`src/rtl/ds_adc_cic_mc.sv`:
```
// Multi-channel first-order delta-sigma ADC front end with sinc^ORDER decimation.
// Optional pdm_mon output port is enabled with `define DS_ADC_PDM_MON_EN.
module ds_adc_cic_mc #(
    parameter int CH    = 2,
    parameter int DIV   = 50,
    parameter int ORDER = 2,
    parameter int DEC   = 64,
    parameter int OUT_W = 16
) (
    input  logic              clk,
    input  logic              rst,
    input  logic              en,
    input  logic [CH-1:0]     dsm_in,
    output logic [CH-1:0]     dsm_out,
    output logic [CH*OUT_W-1:0] dout,
    output logic              dout_valid,
    output logic              cke_out
`ifdef DS_ADC_PDM_MON_EN
    ,
    output logic [CH*OUT_W-1:0] pdm_mon
`endif
);

    localparam int LD   = $clog2(DEC);
    localparam int DW   = $clog2(DIV);
    localparam int S    = ORDER * LD;
    localparam int RW   = S + 1;
    localparam int YW   = RW + 1;
    localparam int SH_L = (S >= OUT_W - 1) ? 0 : OUT_W - 1 - S;
    localparam int SH_R = (S >= OUT_W - 1) ? S - OUT_W + 1 : 0;
    localparam int EW   = YW + SH_L;
    localparam int HW   = EW - OUT_W + 1;
    localparam int STW  = (ORDER > 3) ? 3 : 2;

    logic [CH-1:0]  sync1;
    logic [CH-1:0]  sync2;
    logic [CH-1:0]  pdm;
    logic [DW-1:0]  div;
    logic [LD-1:0]  dcnt;
    logic [STW-1:0] settle;
    logic           int_en;
    logic           cke;
    logic           wrap;
    logic           settled;

    assign cke     = en && (div == DW'(DIV - 1));
    assign cke_out = cke;
    assign wrap    = int_en && (dcnt == LD'(DEC - 1));
    assign settled = (settle == STW'(ORDER));

    always_ff @(posedge clk or negedge rst) begin
        if (!rst) begin
            sync1 <= '0;
            sync2 <= '0;
        end else begin
            sync1 <= dsm_in;
            sync2 <= sync1;
        end
    end

    always_ff @(posedge clk or negedge rst) begin
        if (!rst) begin
            div        <= '0;
            dcnt       <= '0;
            settle     <= '0;
            int_en     <= 1'b0;
            pdm        <= '0;
            dsm_out    <= '0;
            dout_valid <= 1'b0;
        end else if (!en) begin
            div        <= '0;
            dcnt       <= '0;
            settle     <= '0;
            int_en     <= 1'b0;
            pdm        <= '0;
            dsm_out    <= '0;
            dout_valid <= 1'b0;
        end else begin
            div        <= cke ? '0 : div + 1'b1;
            int_en     <= cke;
            dout_valid <= wrap && settled;
            if (cke) begin
                pdm     <= sync2;
                dsm_out <= sync2;
            end
            if (int_en)
                dcnt <= dcnt + 1'b1;
            if (wrap && !settled)
                settle <= settle + 1'b1;
        end
    end

    for (genvar c = 0; c < CH; c++) begin : g_ch
        logic [ORDER-1:0][RW-1:0] acc;
        logic [ORDER-1:0][RW-1:0] acc_nx;
        logic [ORDER-1:0][RW-1:0] z;
        logic [ORDER:0][RW-1:0]   cy;
        logic signed [YW-1:0]     yext;
        logic signed [EW-1:0]     sc;
        logic [HW-1:0]            hi;
        logic [OUT_W-1:0]         q;
        logic [OUT_W-1:0]         q_r;

        always_comb begin
            acc_nx    = acc;
            acc_nx[0] = acc[0] + (pdm[c] ? RW'(1) : {RW{1'b1}});
            for (int k = 1; k < ORDER; k++)
                acc_nx[k] = acc[k] + acc[k-1];
            cy    = '0;
            cy[0] = acc_nx[ORDER-1];
            for (int k = 0; k < ORDER; k++)
                cy[k+1] = cy[k] - z[k];
            // +full scale aliases to -2^S in RW bits; the newest bit tells them apart
            if (pdm[c] && cy[ORDER] == {1'b1, {S{1'b0}}})
                yext = {2'b01, {S{1'b0}}};
            else
                yext = {cy[ORDER][RW-1], cy[ORDER]};
            sc = EW'(yext);
            sc = sc <<< SH_L;
            sc = sc >>> SH_R;
            hi = sc[EW-1:OUT_W-1];
            q  = sc[OUT_W-1:0];
            if (hi != '0 && hi != '1)
                q = sc[EW-1] ? {1'b1, {(OUT_W-1){1'b0}}}
                             : {1'b0, {(OUT_W-1){1'b1}}};
        end

        always_ff @(posedge clk or negedge rst) begin
            if (!rst) begin
                acc <= '0;
                z   <= '0;
                q_r <= '0;
            end else if (!en) begin
                acc <= '0;
                z   <= '0;
            end else if (int_en) begin
                acc <= acc_nx;
                if (wrap) begin
                    z <= cy[ORDER-1:0];
                    if (settled)
                        q_r <= q;
                end
            end
        end

        assign dout[c*OUT_W +: OUT_W] = q_r;

`ifdef DS_ADC_PDM_MON_EN
        logic [OUT_W-1:0] mon_r;

        always_ff @(posedge clk or negedge rst) begin
            if (!rst)
                mon_r <= '0;
            else if (int_en)
                mon_r <= pdm[c] ? {1'b0, {(OUT_W-1){1'b1}}}
                                : {1'b1, {(OUT_W-1){1'b0}}};
        end

        assign pdm_mon[c*OUT_W +: OUT_W] = mon_r;
`endif
    end

endmodule
```
`config.mk`:
```
export PLATFORM = asap7
export DESIGN_NAME = ds_adc_cic_mc
export DESIGN_NICKNAME = d
export VERILOG_FILES = /design/src/rtl/ds_adc_cic_mc.sv
export SDC_FILE = /design/constraint.sdc
export NUM_CORES = 1
export LEC_CHECK = 0
export BUFFER_PORTS_ARGS = -buffer_cell BUFx3_ASAP7_75t_R
export CAP_MARGIN = 20
export CORE_MARGIN = 0.5
export CORE_UTILIZATION = 52
export CORNER = BC
export CTS_CLUSTER_SIZE = 28
export DETAILED_ROUTE_END_ITERATION = 8
export PLACE_DENSITY = 0.73
export SLEW_MARGIN = 30
export SYNTH_ARGS = -nofsm -noshare
export SYNTH_HDL_FRONTEND = slang
export SYNTH_SLANG_ARGS = --single-unit
```
`constraint.sdc`:
```
# times in ps, capacitances in fF
create_clock -name clk -period 610 [get_ports clk]
set_clock_uncertainty 10 [all_clocks]
set_input_delay 122 -clock clk [delete_from_list [all_inputs] [get_ports clk]]
set_output_delay 122 -clock clk [all_outputs]
set_load 2 [all_outputs]
```
==> results of run 1 <==
[critical path: cells and delay by family, from the launching register on]
family          cells  cell delay [ps]
flops               1               43
xor+xnor            2               47
buf+inv             5               70
compound gates      3               80
fa+ha+maj          11              263
simple gates        3               45
[cells by family (layout without fill, tap and decap cells)]
kind of cell / after synthesis / in the layout / share of synthesized area
buf+inv: 191 / 211 / 0.0677
other cells: 1 / 154 / 0.000269
compound gates: 233 / 233 / 0.176
xor+xnor: 131 / 131 / 0.130
fa+ha+maj: 76 / 76 / 0.0747
simple gates: 346 / 346 / 0.193
flops: 154 / 154 / 0.359
[cells in the final DEF, fill, tap and decap left out, types with 4 or more instances in the layout]
master	instances
AND2x2	48
OR3x1	28
BUFx10	16
AND4x1	14
OA21x2	22
NAND2x1	117
BUFx3	59
OR2x2	33
INVx5	7
NAND3x1	4
XNOR2x2	70
OA211x2	76
MAJx2	46
AOI22x1	14
OR5x1	5
OA22x2	8
AOI211x1	4
TIEHIx1	154
INVx1	118
AO22x1	4
AOI21x1	6
XNOR2x1	5
INVx4	4
OAI21x1	25
AND3x1	36
AO211x2	5
AO221x1	7
XOR2x2	55
OAI22x1	7
DFFASRHQNx1	154
OR4x1	15
AO21x1	38
NOR2x1	38
FAx1	30
[synth_stat cells, types with 15 or more instances]
library cell | n | area share
INVx1 | 119 | 0.032
BUFx2 | 61 | 0.027
XNOR2x2 | 70 | 0.069
AO21x1 | 38 | 0.020
MAJx2 | 46 | 0.037
OR3x1 | 28 | 0.015
NAND2x1 | 117 | 0.063
DFFASRHQNx1 | 154 | 0.36
AND3x1 | 36 | 0.019
OA21x2 | 22 | 0.014
OAI21x1 | 25 | 0.018
XOR2x2 | 55 | 0.054
FAx1 | 30 | 0.038
NOR2x1 | 38 | 0.020
OR4x1 | 15 | 0.0094
OR2x2 | 33 | 0.018
AND2x2 | 48 | 0.026
OA211x2 | 76 | 0.054
[cell type report]
type	instances	area (um^2)
fill	1556	131
clock inverter	13	1.71
multi-input combinational	786	93.3
tie	154	6.74
inverter	119	5.22
clock buffer	19	3.78
sequential	154	58.4
timing repair buffer	60	5.31
tap	130	3.79
[report_power, final]
group	leakage (nW)	internal, mW	switching (mW)	total, mW
clock	4.61	0.189	0.172	0.361
combinational	89.5	0.00295	0.0222	0.0253
sequential	16.1	0.228	0.00106	0.229
[final timing paths]
kind	end	from	cells after the start
max reg2reg	g_ch[0].q_r[7]	g_ch[0].acc[0]	24
min	sync2[0]	sync1[0]	1
min in group asynchronous	g_ch[1].z[20]	rst	1
max in group asynchronous	div[3]	rst	2
min reg2reg	sync2[0]	sync1[0]	1
max	g_ch[0].q_r[7]	g_ch[0].acc[0]	24
[per-layer routing]
layer  routed length (um)  vias to the layer above  part of all wire  track usage
M5                     27                        2             0.010       0.0181
M4                    184                       28             0.071       0.0165
M3                   1340                      401              0.52        0.197
M7                      0                        -                 0            0
M2                   1040                     5896              0.40        0.229
M6                      0                        0                 0            0
M1                      -                     3907                 -            -
[sequential cells by signal (all words and copies together), names as in the netlist]
| name | flops |
|---|---|
| pdm | 2 |
| div | 6 |
| g_ch.q_r | 28 |
| sync2 | 2 |
| int_en | 1 |
| g_ch.z | 52 |
| g_ch.acc | 52 |
| dout_valid | 1 |
| dcnt | 6 |
| sync1 | 2 |
| settle | 2 |
[timing repair]
action / CTS / global route
gates resized for setup: 0 / 0
setup buffers: 0 / 5
setup endpoints to repair: 0 / 24
hold buffers: 0 / 0
hold endpoints to repair: 0 / 0
==> flow_summary.ini, run 1 <==
[run_status]
status = finished clean

[layout]
final_util = 0.577
area_growth_pct = 9.52
drive_gt1_frac = 0.361
layout.nets = 1327
diodes = 0
design_area_um2 = 178
final_cells = 1435

[placement]
dpl.hpwl_um = 1840
dpl_cell_area_um2 = 172
placedCellCount = 1398
dp_worst_setup_slack_ps = 15.0
io_buffers = 40
place_congestion = 0.541

[power]
ir_drop_v = 0.00191
p_leak_nw = 110
powerDensity_mw_per_mm2 = 3450
power_mw = 0.615

[drt]
ant_nets = 0
drt_iter0_markers = 196
vias_per_cell = 7.13
wire_per_inst_um = 1.81
drc = 0
num_vias = 10234
drt_wl_total_um = 2600
firstDrtPassIters = 4

[synth]
synthArstFlopShare = 1.00
synth.distinct_cells = 52
synth-seq-area-share = 0.359
synth_ff_type = DFFASRHQNx1
avgSynthCellArea_um2 = 0.144
ys.warnings.count = 1
ys_seq_elements = 154
syn_inst = 1132
synth.cell_area_um2 = 163

[timing]
finalCritPeriodShare = 0.965
period_needed_ps = 589
tightest_slew_ps = 201
slew_headroom = 0.371
drv_slew = 0
fin_tns_setup_ps = 0
setup_viol = 0
final_hold_viol_count = 0
max_freq_mhz = 1700
fin_ws_ps = 21.4
hold_slack_ps = 21.0
rsz0062_at_grt = no

[grt]
grt_pass1_vias = 9316
grt-ovfl-total = 0
grt_max_degree = 65
grt_pass1_wl_um = 4340
track_usage = 0.0944

[worst_setup_path]
worstPathMaxFanout = 13
end_kind = flip-flop
cp_cell_sequence = OR2x2 -> FAx1 -> BUFx3 -> INVx1 -> FAx1 -> INVx1 -> FAx1 -> FAx1 -> BUFx3 -> INVx1 -> OR2x2 -> NOR3x1 -> OA33x2 -> MAJx2 -> XNOR2x2 -> MAJx2 -> MAJx2 -> MAJx2 -> MAJx2 -> MAJx2 -> MAJx2 -> XNOR2x1 -> OA31x2 -> AOI22x1
worstPathRequired_ps = 646
slowest_stage = DFFASRHQNx1
path_class = flip-flop to flip-flop
reg2reg_slack_ps = 21
crit_path_start_kind = flip-flop
worst_path_largest_cell_delay_ps = 43
arrival_ps = 624
crit_top_cell = MAJx2

[clock_tree]
cts_tree = done
cts-root-buf = BUFx4
numCtsBuffers = 17
cts_sinks = 154
htreeDepth = 4
insertion_delay_ps = 68
ctsLongestPathBuffers = 2
clk_pin_slew_ps = 14

[job]
cap_violations = 0

[min_path]
hold_path_class = flip-flop to flip-flop

[floorplan]
rows = 65
initial_utilization = 0.527
die_h_um = 18.7
die_width_um = 18.7
core_um2 = 309
boundaryPins = 41
die_area_um2 = 349
Note: power is estimated with default switching activity, not from simulation.
==> run 2, diff against run 1 <==
- PLACE_DENSITY: 0.73 -> 0.77
==> flow_summary.ini, run 2 (same netlist as run 1, synthesis figures left out) <==
[clock_tree]
cts_resized = 0
hold_buffers = 0
clk_pin_slew_ps = 13
insertion_delay_ps = 64
cts-root-buf = BUFx4
ctsLongestPathBuffers = 2
numCtsBuffers = 17
cts_sinks = 154
cts_tree = done
htreeDepth = 4

[drt]
wire_per_inst_um = 1.80
drc = 0
drt_wl_total_um = 2590
vias_per_cell = 7.19
ant_nets = 0
firstDrtPassIters = 4
num_vias = 10339
drt_iter0_markers = 260

[power]
p_seq_frac = 0.384
p_leak_nw = 110
p_switching_mw = 0.180
p_sw_frac = 0.301
pwr-share-comb = 0.044
clkPwrFrac = 0.572
intPower_mw = 0.417
ir_drop_v = 0.00205
powerDensity_mw_per_mm2 = 3350

[run_status]
status = finished clean

[timing]
fin_tns_setup_ps = 0
max_freq_mhz = 1690
setup_viol = 0
tightest_slew_ps = 193
fin_ws_ps = 19.7
rsz0062_at_grt = no
period_needed_ps = 590
final_hold_viol_count = 0
finalCritPeriodShare = 0.968
slew_headroom = 0.396
drv_slew = 0

[worst_setup_path]
cp.buffers_inverters = 3
worst_path_largest_cell_delay_ps = 43
crit_top_cell = MAJx2
worstPathRequired_ps = 646
arrival_ps = 626
end_kind = flip-flop
slowest_stage = DFFASRHQNx1
cp_cell_sequence = OR2x2 -> FAx1 -> INVx1 -> FAx1 -> INVx1 -> FAx1 -> FAx1 -> BUFx3 -> AND3x1 -> OA21x2 -> OA33x2 -> MAJx2 -> XNOR2x2 -> MAJx2 -> MAJx2 -> MAJx2 -> MAJx2 -> MAJx2 -> MAJx2 -> XNOR2x1 -> OA31x2 -> AOI22x1
worstPathMaxFanout = 7
path_class = flip-flop to flip-flop
path_delay_family = adder cells
crit_path_start_kind = flip-flop

[floorplan]
boundaryPins = 41
initial_utilization = 0.527
core_um2 = 309
die_area_um2 = 349
rows = 65
die_width_um = 18.7
die_h_um = 18.7

[job]
cap_violations = 0

[placement]
io_buffers = 40
place_congestion = 0.541
dpl.hpwl_um = 1810
dp_worst_setup_slack_ps = 0.920

[layout]
layout.nets = 1330
drive_gt1_frac = 0.362
reg_top3 = g_ch.acc (52), g_ch.z (52), g_ch.q_r (28)
diodes = 0
area_growth_pct = 9.45
fillers = 1566
mostFrequentLayoutCells = 154 x DFFASRHQNx1, 154 x TIEHIx1, 118 x INVx1, 117 x NAND2x1, 76 x OA211x2

[min_path]
hold_path_class = flip-flop to flip-flop

[grt]
grt_max_degree = 79
grt-ovfl-total = 0
grt_pass1_wl_um = 4350
grt_pass1_vias = 9370
track_usage = 0.0941
[run 2: what timing repair did]
| item | in CTS | in global routing |
|---|---|---|
| setup buffers | 2 | 4 |
| pin swaps | 2 | 5 |
| gates cloned | 0 | 1 |
| endpoints found under the setup margin | 7 | 24 |
[run 2: final timing paths]
path / from / endpoint / slack (ps) / depth (start not counted)
max reg2reg: g_ch[0].acc[0] / g_ch[0].q_r[8] / 20 / 22
min in group asynchronous: rst / g_ch[1].q_r[9] / 53 / 1
max in group asynchronous: rst / div[1] / 453 / 2
min reg2reg: sync1[0] / sync2[0] / 21 / 1
max: g_ch[0].acc[0] / g_ch[0].q_r[8] / 20 / 22
min: sync1[0] / sync2[0] / 21 / 1
[run 2: final cells by class]
type,instances,area [um^2],share of cell area
Tie cell,154,6.74,0.0378
Inverter,119,5.22,0.0293
Clock buffer,23,3.97,0.0223
Tap cell,130,3.79,0.0213
Multi-Input combinational cell,787,93.5,0.525
Sequential cell,154,58.4,0.328
Clock inverter,9,0.787,0.00442
Timing Repair Buffer,62,5.72,0.0321
[run 2: routing by layer]
layer	global-route usage	up-vias	wire, um
M5	0.0200	0	31
M1	-	3919	-
M7	0	-	0
M3	0.192	463	1320
M6	0	0	0
M2	0.233	5936	1050
M4	0.0142	21	187
[run 2: through the flow]
step	hold slack [ps]	instance area, um^2	util	total power, mW	std cells
after global placement	20.9	172	0.558	0.260	1398
after detailed placement	21.4	172	0.558	0.260	1398
final	21.1	178	0.576	0.597	1438
after global routing	21.6	178	0.576	0.615	1438
after CTS	21.5	177	0.574	0.600	1432
after floorplan	20.8	169	-	0.251	1285
[run 2: power groups by stage]
| stage | logic [mW] | clock network (mW) | registers [mW] |
|---|---|---|---|
| 6_report | 0.0261 | 0.341 | 0.229 |
| 5_1_grt | 0.0284 | 0.357 | 0.229 |
| 4_1_cts | 0.0250 | 0.346 | 0.229 |
| 3_5_place_dp | 0.0250 | 0 | 0.235 |
| 3_3_place_gp | 0.0250 | 0 | 0.235 |
| 2_1_floorplan | 0.0162 | 0 | 0.235 |
==> run 3, diff against run 2 <==
- PLACE_DENSITY: 0.77 -> 0.75
- clock period: 610 -> 711 ps (I/O delays scaled with it)
==> flow_summary.ini, run 3 (same netlist as run 1, synthesis figures left out) <==
[run_status]
status = finished clean

[grt]
grt_max_degree = 117
grt-ovfl-total = 0
track_usage = 0.0920
grt_pass1_wl_um = 4260
grt_pass1_vias = 9300

[min_path]
hold_path_class = flip-flop to flip-flop
hold_path_depth = 1

[drt]
wire_per_inst_um = 1.78
drt_wl_total_um = 2530
drc = 0
firstDrtPassIters = 4
drt_iter0_markers = 219
vias_per_cell = 7.24
num_vias = 10284
ant_nets = 0

[layout]
final_cells = 1421
reg_top3 = g_ch.acc (52), g_ch.z (52), g_ch.q_r (28)
layout.nets = 1313
mostFrequentLayoutCells = 154 x DFFASRHQNx1, 154 x TIEHIx1, 118 x INVx1, 117 x NAND2x1, 76 x OA211x2
area_growth_pct = 8.99
final_util = 0.574
diodes = 0
design_area_um2 = 177
drive_gt1_frac = 0.354

[placement]
dpl_cell_area_um2 = 171
io_buffers = 40
dpl.hpwl_um = 1760
placedCellCount = 1389
place_congestion = 0.552

[floorplan]
rows = 65
initial_utilization = 0.527
die_area_um2 = 349
die_h_um = 18.7
boundaryPins = 41
core_um2 = 309
die_width_um = 18.7

[timing]
setup_viol = 0
drv_slew = 0
rsz0062_at_grt = no
final_hold_viol_count = 0
fin_tns_setup_ps = 0
tightest_slew_ps = 187
max_freq_mhz = 1550
finalCritPeriodShare = 0.909
slew_headroom = 0.416
hold_slack_ps = 20.9
period_needed_ps = 646

[clock_tree]
cts_sinks = 154
numCtsBuffers = 17
ctsLongestPathBuffers = 2
hold_buffers = 0
postCtsSetupBuffers = 0
htreeDepth = 4
insertion_delay_ps = 65
cts_tree = done
cts_resized = 0
clk_pin_slew_ps = 16
cts-root-buf = BUFx4

[job]
cap_violations = 0

[power]
ir_drop_v = 0.00165
p_leak_nw = 109
powerDensity_mw_per_mm2 = 3020

[worst_setup_path]
worst_path_largest_cell_delay_ps = 70
path_delay_family = adder cells
cp_cell_sequence = OR2x2 -> FAx1 -> INVx1 -> FAx1 -> INVx1 -> FAx1 -> FAx1 -> FAx1 -> INVx1 -> FAx1 -> INVx1 -> FAx1 -> MAJx2 -> MAJx2 -> MAJx2 -> MAJx2 -> MAJx2 -> MAJx2 -> XNOR2x1 -> OA31x2 -> AOI22x1
ff2ff_path_depth = 21
worstPathMaxFanout = 13
path_class = flip-flop to flip-flop
cp.buffers_inverters = 4
end_kind = flip-flop
arrival_ps = 689
worstPathRequired_ps = 753
crit_path_start_kind = flip-flop
crit_top_cell = FAx1
path_depth = 21
slowest_stage = FAx1
-- run 3: final cells by class --
| class | count | area (um^2) |
|---|---|---|
| clock buffers | 20 | 4.01 |
| clock inverters | 12 | 1.84 |
| fillers | 1577 | 132 |
| inverters | 119 | 5.22 |
| multi-input cells | 786 | 93.3 |
| flip-flops and latches | 154 | 58.4 |
| well taps | 130 | 3.79 |
| tie cells | 154 | 6.74 |
| repair buffers | 46 | 4.08 |
-- run 3: routing by layer --
layer | up-vias | part of all wire | global-route usage | wire length, um
M1 | 3882 | - | - | -
M5 | 0 | 0.011 | 0.0174 | 27
M3 | 478 | 0.51 | 0.189 | 1280
M4 | 23 | 0.076 | 0.0174 | 191
M2 | 5901 | 0.41 | 0.226 | 1030
M7 | - | 0 | 0 | 0
M6 | 0 | 0 | 0 | 0
-- run 3: worst paths after layout --
kind	startpoint	to	slack [ps]
max	g_ch[0].acc[0]	g_ch[0].q_r[14]	65
min	sync1[0]	sync2[0]	21
max reg2reg	g_ch[0].acc[0]	g_ch[0].q_r[14]	65
min reg2reg	sync1[0]	sync2[0]	21
max in group asynchronous	rst	g_ch[0].acc[22]	505
min in group asynchronous	rst	g_ch[1].q_r[14]	71
-- run 3: worst reg2reg max path, delay by kind of cell, from the launching register on --
| kind | cells | stage delay [ps] |
|---|---|---|
| AOI/OAI and AO/OA | 2 | 60 |
| xor gates and xnor gates | 1 | 17 |
| adders and majority gates | 13 | 394 |
| buffers and inverters | 4 | 60 |
| DFF | 1 | 65 |
| and+or+nand+nor | 1 | 28 |
-- run 3: report_power, final --
part / switching (mW) / internal [mW] / leakage [nW]
sequential: 0.000926 / 0.195 / 16.1
clock: 0.148 / 0.171 / 4.78
combinational: 0.0189 / 0.00233 / 87.6
-- run 3: stage by stage --
stage,power [mW],worst slack [ps]
CTS,0.540,62.3
floorplan,0.215,87.2
finish,0.536,64.8
detailed placement,0.223,67.4
global route,0.552,26.8
global placement,0.223,75.2
